<file path="config.mk">
export PLATFORM = ihp-sg13g2
export DESIGN_NAME = mips_multicycle_ctrl
export DESIGN_NICKNAME = d
export VERILOG_FILES = /design/src/rtl/mips_multicycle_ctrl.sv
export SDC_FILE = /design/constraint.sdc
export NUM_CORES = 1
export LEC_CHECK = 0
export BUFFER_PORTS_ARGS = -buffer_cell sg13g2_buf_2
export CAP_MARGIN = 20
export CORE_AREA = 18 18 81 84
export CTS_CLUSTER_DIAMETER = 30
export DETAILED_ROUTE_END_ITERATION = 16
export DIE_AREA = 0 0 99 102
export PLACE_DENSITY = 0.56
export SETUP_SLACK_MARGIN = 0.1
export SLEW_MARGIN = 20
export SYNTH_ARGS = -nofsm -noshare
export SYNTH_HDL_FRONTEND = slang
export SYNTH_SLANG_ARGS = --single-unit
</file>
<file path="constraint.sdc">
create_clock -name clk -period 1.8 [get_ports clk]
set_input_delay 0.54 -clock clk [delete_from_list [all_inputs] [get_ports clk]]
set_output_delay 0.54 -clock clk [all_outputs]
set_load 0.02 [all_outputs]
</file>
<file path="src/rtl/mips_multicycle_ctrl.sv">
// mips_multicycle_ctrl: main control FSM for the multicycle MIPS core.
// It decodes op/funct, sequences the datapath through fetch, decode,
// execute, memory and writeback steps, and stalls on mem_ready.
// Optional feature macro: MIPS_CTRL_ZEROEXT_EN enables andi/ori with a
// zero-extended immediate (extsel=1). Without it, those opcodes are illegal
// and extsel is constant 0.
// Ports:
//   clk, reset_n           clock, async active-low reset
//   op, funct              instruction fields from the IR
//   zero                   ALU zero flag (beq)
//   mem_ready              memory completes the access this cycle
//   pcen, irwrite          PC / IR enables
//   memwrite, regwrite     memory write strobe / register file write enable
//   iord, regdst, memtoreg address, destination and writeback selects
//   alusrca, alusrcb       ALU operand selects
//   pcsrc, alucontrol      next-PC select / ALU operation
//   extsel                 0 = sign-extend, 1 = zero-extend immediate
//   illegal_op             one-cycle pulse on unsupported op/funct
//   state                  current state, for debug
module mips_multicycle_ctrl (
  input  logic       clk,
  input  logic       reset_n,
  input  logic [5:0] op,
  input  logic [5:0] funct,
  input  logic       zero,
  input  logic       mem_ready,
  output logic       pcen,
  output logic       irwrite,
  output logic       memwrite,
  output logic       regwrite,
  output logic       iord,
  output logic       regdst,
  output logic       memtoreg,
  output logic       alusrca,
  output logic [1:0] alusrcb,
  output logic [1:0] pcsrc,
  output logic [2:0] alucontrol,
  output logic       extsel,
  output logic       illegal_op,
  output logic [3:0] state
);
  localparam int unsigned SW = 4;

  localparam logic [SW-1:0] S_FETCH   = 4'd0;
  localparam logic [SW-1:0] S_DECODE  = 4'd1;
  localparam logic [SW-1:0] S_MEMADR  = 4'd2;
  localparam logic [SW-1:0] S_MEMRD   = 4'd3;
  localparam logic [SW-1:0] S_MEMWB   = 4'd4;
  localparam logic [SW-1:0] S_MEMWR   = 4'd5;
  localparam logic [SW-1:0] S_RTYPEEX = 4'd6;
  localparam logic [SW-1:0] S_ALUWB   = 4'd7;
  localparam logic [SW-1:0] S_BEQEX   = 4'd8;
  localparam logic [SW-1:0] S_ADDIEX  = 4'd9;
  localparam logic [SW-1:0] S_IMMWB   = 4'd10;
  localparam logic [SW-1:0] S_JEX     = 4'd11;
  localparam logic [SW-1:0] S_ANDIEX  = 4'd12;
  localparam logic [SW-1:0] S_ORIEX   = 4'd13;

  localparam logic [5:0] OP_RTYPE = 6'b000000;
  localparam logic [5:0] OP_LW    = 6'b100011;
  localparam logic [5:0] OP_SW    = 6'b101011;
  localparam logic [5:0] OP_BEQ   = 6'b000100;
  localparam logic [5:0] OP_ADDI  = 6'b001000;
  localparam logic [5:0] OP_J     = 6'b000010;
`ifdef MIPS_CTRL_ZEROEXT_EN
  localparam logic [5:0] OP_ANDI  = 6'b001100;
  localparam logic [5:0] OP_ORI   = 6'b001101;
`endif

  localparam logic [2:0] ALU_ADD = 3'b010;
  localparam logic [2:0] ALU_SUB = 3'b110;
  localparam logic [2:0] ALU_AND = 3'b000;
  localparam logic [2:0] ALU_OR  = 3'b001;
  localparam logic [2:0] ALU_SLT = 3'b111;

  logic [SW-1:0] state_q, state_d;
  logic [SW-1:0] dec_next;
  logic          dec_ok;
  logic [2:0]    rtype_alu;
  logic          rtype_ok;

  // Opcode decode: execute-state target and legality
  always_comb begin
    dec_next = S_FETCH;
    dec_ok   = 1'b1;
    case (op)
      OP_LW, OP_SW: dec_next = S_MEMADR;
      OP_RTYPE:     dec_next = S_RTYPEEX;
      OP_BEQ:       dec_next = S_BEQEX;
      OP_ADDI:      dec_next = S_ADDIEX;
      OP_J:         dec_next = S_JEX;
`ifdef MIPS_CTRL_ZEROEXT_EN
      OP_ANDI:      dec_next = S_ANDIEX;
      OP_ORI:       dec_next = S_ORIEX;
`endif
      default:      dec_ok   = 1'b0;
    endcase
  end

  // R-type funct decode
  always_comb begin
    rtype_alu = ALU_ADD;
    rtype_ok  = 1'b1;
    case (funct)
      6'b100000: rtype_alu = ALU_ADD;
      6'b100010: rtype_alu = ALU_SUB;
      6'b100100: rtype_alu = ALU_AND;
      6'b100101: rtype_alu = ALU_OR;
      6'b101010: rtype_alu = ALU_SLT;
      default:   rtype_ok  = 1'b0;
    endcase
  end

  // State register
  always_ff @(posedge clk or negedge reset_n) begin
    if (!reset_n) state_q <= S_FETCH;
    else          state_q <= state_d;
  end

  // Next-state logic
  always_comb begin
    state_d = S_FETCH;
    case (state_q)
      S_FETCH:   state_d = mem_ready ? S_DECODE : S_FETCH;
      S_DECODE:  state_d = dec_next;
      S_MEMADR:  state_d = (op == OP_LW) ? S_MEMRD : S_MEMWR;
      S_MEMRD:   state_d = mem_ready ? S_MEMWB : S_MEMRD;
      S_MEMWR:   state_d = mem_ready ? S_FETCH : S_MEMWR;
      S_RTYPEEX: state_d = rtype_ok ? S_ALUWB : S_FETCH;
      S_ADDIEX, S_ANDIEX, S_ORIEX: state_d = S_IMMWB;
      default:   state_d = S_FETCH;
    endcase
  end

  // Output decode; everything held at 0 while reset is asserted
  always_comb begin
    pcen       = 1'b0;
    irwrite    = 1'b0;
    memwrite   = 1'b0;
    regwrite   = 1'b0;
    iord       = 1'b0;
    regdst     = 1'b0;
    memtoreg   = 1'b0;
    alusrca    = 1'b0;
    alusrcb    = 2'b00;
    pcsrc      = 2'b00;
    alucontrol = 3'b000;
    extsel     = 1'b0;
    illegal_op = 1'b0;
    if (reset_n) begin
      case (state_q)
        S_FETCH: begin
          alusrcb    = 2'b01;
          alucontrol = ALU_ADD;
          irwrite    = mem_ready;
          pcen       = mem_ready;  // one PC advance per fetch, on completion
        end
        S_DECODE: begin
          alusrcb    = 2'b11;
          alucontrol = ALU_ADD;
          illegal_op = ~dec_ok;
        end
        S_MEMADR: begin
          alusrca    = 1'b1;
          alusrcb    = 2'b10;
          alucontrol = ALU_ADD;
        end
        S_MEMRD: iord = 1'b1;
        S_MEMWB: begin
          memtoreg = 1'b1;
          regwrite = 1'b1;
        end
        S_MEMWR: begin
          iord     = 1'b1;
          memwrite = 1'b1;
        end
        S_RTYPEEX: begin
          alusrca    = 1'b1;
          alucontrol = rtype_alu;
          illegal_op = ~rtype_ok;
        end
        S_ALUWB: begin
          regdst   = 1'b1;
          regwrite = 1'b1;
        end
        S_BEQEX: begin
          alusrca    = 1'b1;
          alucontrol = ALU_SUB;
          pcsrc      = 2'b01;
          pcen       = zero;
        end
        S_ADDIEX: begin
          alusrca    = 1'b1;
          alusrcb    = 2'b10;
          alucontrol = ALU_ADD;
        end
        S_ANDIEX: begin
          alusrca    = 1'b1;
          alusrcb    = 2'b10;
          alucontrol = ALU_AND;
`ifdef MIPS_CTRL_ZEROEXT_EN
          extsel     = 1'b1;
`endif
        end
        S_ORIEX: begin
          alusrca    = 1'b1;
          alusrcb    = 2'b10;
          alucontrol = ALU_OR;
`ifdef MIPS_CTRL_ZEROEXT_EN
          extsel     = 1'b1;
`endif
        end
        S_IMMWB: regwrite = 1'b1;
        S_JEX: begin
          pcsrc = 2'b10;
          pcen  = 1'b1;
        end
        default: ;
      endcase
    end
  end

  assign state = state_q;

endmodule

</file>
==> flow_summary.ini <==
[run_status]
status = finished with violations
violations = setup timing

[global_routing]
grt_remaining_overflow = 0
grt_start_max_net_pins = 9
grt_pass1_wl_um = 5600
grtUsageTotal_pct = 4.82
grt_pass1_vias = 885
antenna_found_initial = 0

[timing]
hold_viol = 0
rsz0062_at_grt = true
finClkSkew_ps = 0.700
drv_slew = 0
fmax_ghz = 0.547
min_period_ps = 1830
setup_ws_ps = -28.4
worst_slew_pin_slew_ps = 200
drv_fanout = 0
maxSlewHeadroom_pct = 92.0
setup_tns_ps = -47.0
setup_viol = 2
period_share_pct = 102

[setup_path]
critPathLaunch = funct[4]
crit_fanout = 3
critPathTopFamily = simple AND/OR/NAND/NOR gates
critPathCaptureType = primary output
path_class = primary input to primary output
critPathLaunchType = primary input
r2r_cells = 6
rr_endpoint = state[1]
crit_end = alucontrol[0]
critPathBufInv = 2
critPathArrivalTime_ps = 1290
cp.required_ps = 1260
crit_path_max_incr_delay_ps = 150
cp_num_cells = 7
path_cells = buf_8, nand2b_2, nor4_2, a22oi_1, o21ai_1, and3_1, buf_2
worst_path_max_delay_cell = nor4_2
reg2reg_setup_slack_ps = 700
rr_startpoint = state[1]

[place]
place.gp.congestion = 0.520
hpwl_um = 2920
numPortBuffers = 35

[floorplan]
dieArea_mm2 = 0.0101
rows = 17
core_mm2 = 0.00401
tap_cells = 0
initial_utilization_pct = 30.9
die_h_um = 102
die_x_um = 99
ios = 37

[synthesis]
synth_mux_area_share_pct = 4.40
ys.flop_type = dfrbpq_1
seq_area_frac_synth_pct = 15.8
synthXorXnorAreaFrac_pct = 2.35
synth_compound_area_share_pct = 18.5
synth_area_mm2 = 0.00124
synth_warnings = 1
ys_seq_elements = 4
yosysTopAreaCellShare_pct = 15.8
synth.avg_cell_area_um2 = 11.8
ys_types = 28
synth_comb_area_leader = simple AND/OR/NAND/NOR gates
syn-instance-count = 105
synth.top_cells.by_area = dfrbpq_1, o21ai_1, nor2_1
yosysTopAreaCell = dfrbpq_1
synth_commonest_cells = nor2_1, o21ai_1, nand2_1
synthesis.nets = 121
synth_simple_gate_area_share_pct = 47.4

[cells_and_area]
largest_register_ff_count = 4
num_antenna_cells = 0
fill_cells = 282
syn2layout_area_growth_pct = 36.1
nets = 172
drive_gt1_share_pct = 30.5

[clock_tree]
cts_root_buffer = buf_2
insertion_delay_ps = 130
numCtsBuffers = 3
clk_pin_slew_ps = 30
clock_sinks = 4
cts_buffer_depth = 2
cts_tree = built
htreeDepth = 1

[detailed_routing]
first_pass_iters = 4
wl_per_cell_um = 23.5
vias = 918
drt_drc_violations_left = 0
wl_um = 3620
via_per_inst = 5.96
ant_nets = 0
first_iter_violations = 46

[power]
p_leak_nw = 148
power_mw = 0.481
power_density_mw_per_mm2 = 286
ir_drop_mv = 2.05

[hold_path]
hold_path.class = flop to flop

[job]
maxCapViolCount = 0
==> cells by family (layout without fill, tap and decap cells) <==
kind of cell | count (synthesis) | after routing
other | 1 | 1
AOI/OAI and AO/OA | 23 | 23
and+or+nand+nor | 57 | 57
DFF | 4 | 4
muxes | 3 | 3
xor gates and xnor gates | 2 | 2
buffers and inverters | 15 | 64
==> placed cells by master (no fill, tap or decap), types with 3 or more instances in the layout <==
cell type / Yosys / routed
nor2b_1: 4 / 4
a22oi_1: 5 / 5
nand4_1: 5 / 5
mux2_1: 3 / 3
nand2_1: 9 / 9
and3_1: 6 / 6
dfrbpq_1: 4 / 4
nor4_1: 6 / 5
o21ai_1: 12 / 12
and4_1: 3 / 3
buf_1: 3 / 19
inv_1: 6 / 6
nor2_1: 12 / 11
nor4_2: 3 / 4
a21oi_1: 4 / 4
buf_2: 2 / 36
==> timing repair <==
item,4_1_cts,5_1_grt
resized for setup,3,3
setup endpoints to repair,4,5
pin swaps,2,4
setup buffers,2,1
hold buffers,0,0
==> through the flow <==
step	setup slack, ps	hold slack, ps	cell area [µm²]	cells	utilization [%]
2_1_floorplan	123	499	1240	105	-
6_report	-28.4	531	1680	154	42.0
5_1_grt	-85.4	584	1680	154	42.0
3_3_place_gp	5.09	537	1580	148	39.4
3_5_place_dp	-45.0	527	1580	148	39.4
4_1_cts	-39.0	539	1660	153	41.4
==> routing by layer <==
metal / vias to the layer above / track usage (%) / wire length, µm
Metal2: 423 / 12.3 / 2030
Metal4: 0 / 0 / 33
Metal1: 485 / - / -
Metal5: - / 0 / 0
Metal3: 10 / 7.47 / 1560
==> report_power, final <==
group | total [mW] | internal, mW | switching [mW]
sequential | 0.155 | 0.142 | 0.0132
combinational | 0.272 | 0.109 | 0.163
clock | 0.0543 | 0.0325 | 0.0217
total | 0.481 | 0.284 | 0.198
==> worst min-delay path by stage <==
stage                    end      from  cells after the start
floorplan           state[0]  state[1]                      3
global placement    state[3]  state[1]                      3
detailed placement  state[2]  state[1]                      4
CTS                 state[2]  state[1]                      4
global route        state[2]  state[1]                      4
finish              state[2]  state[1]                      4
==> worst register-to-register path, delay by kind of cell (launching register included) <==
| kind | cells | stage delay (ps) |
|---|---|---|
| buffers and inverters | 1 | 170 |
| AO/OA/AOI/OAI | 2 | 150 |
| AND/OR/NAND/NOR | 3 | 450 |
| flip-flops | 1 | 210 |
==> layout make-up <==
type	instances	area (µm²)	share of cell area, %
timing repair buffer	54	484	28.8
inverter	7	43.5	2.59
tie	1	7.26	0.431
multi-input combinational	85	925	55.0
sequential	4	196	11.6
clock buffer	3	27.2	1.62
Power figures use the tool's default switching activity.
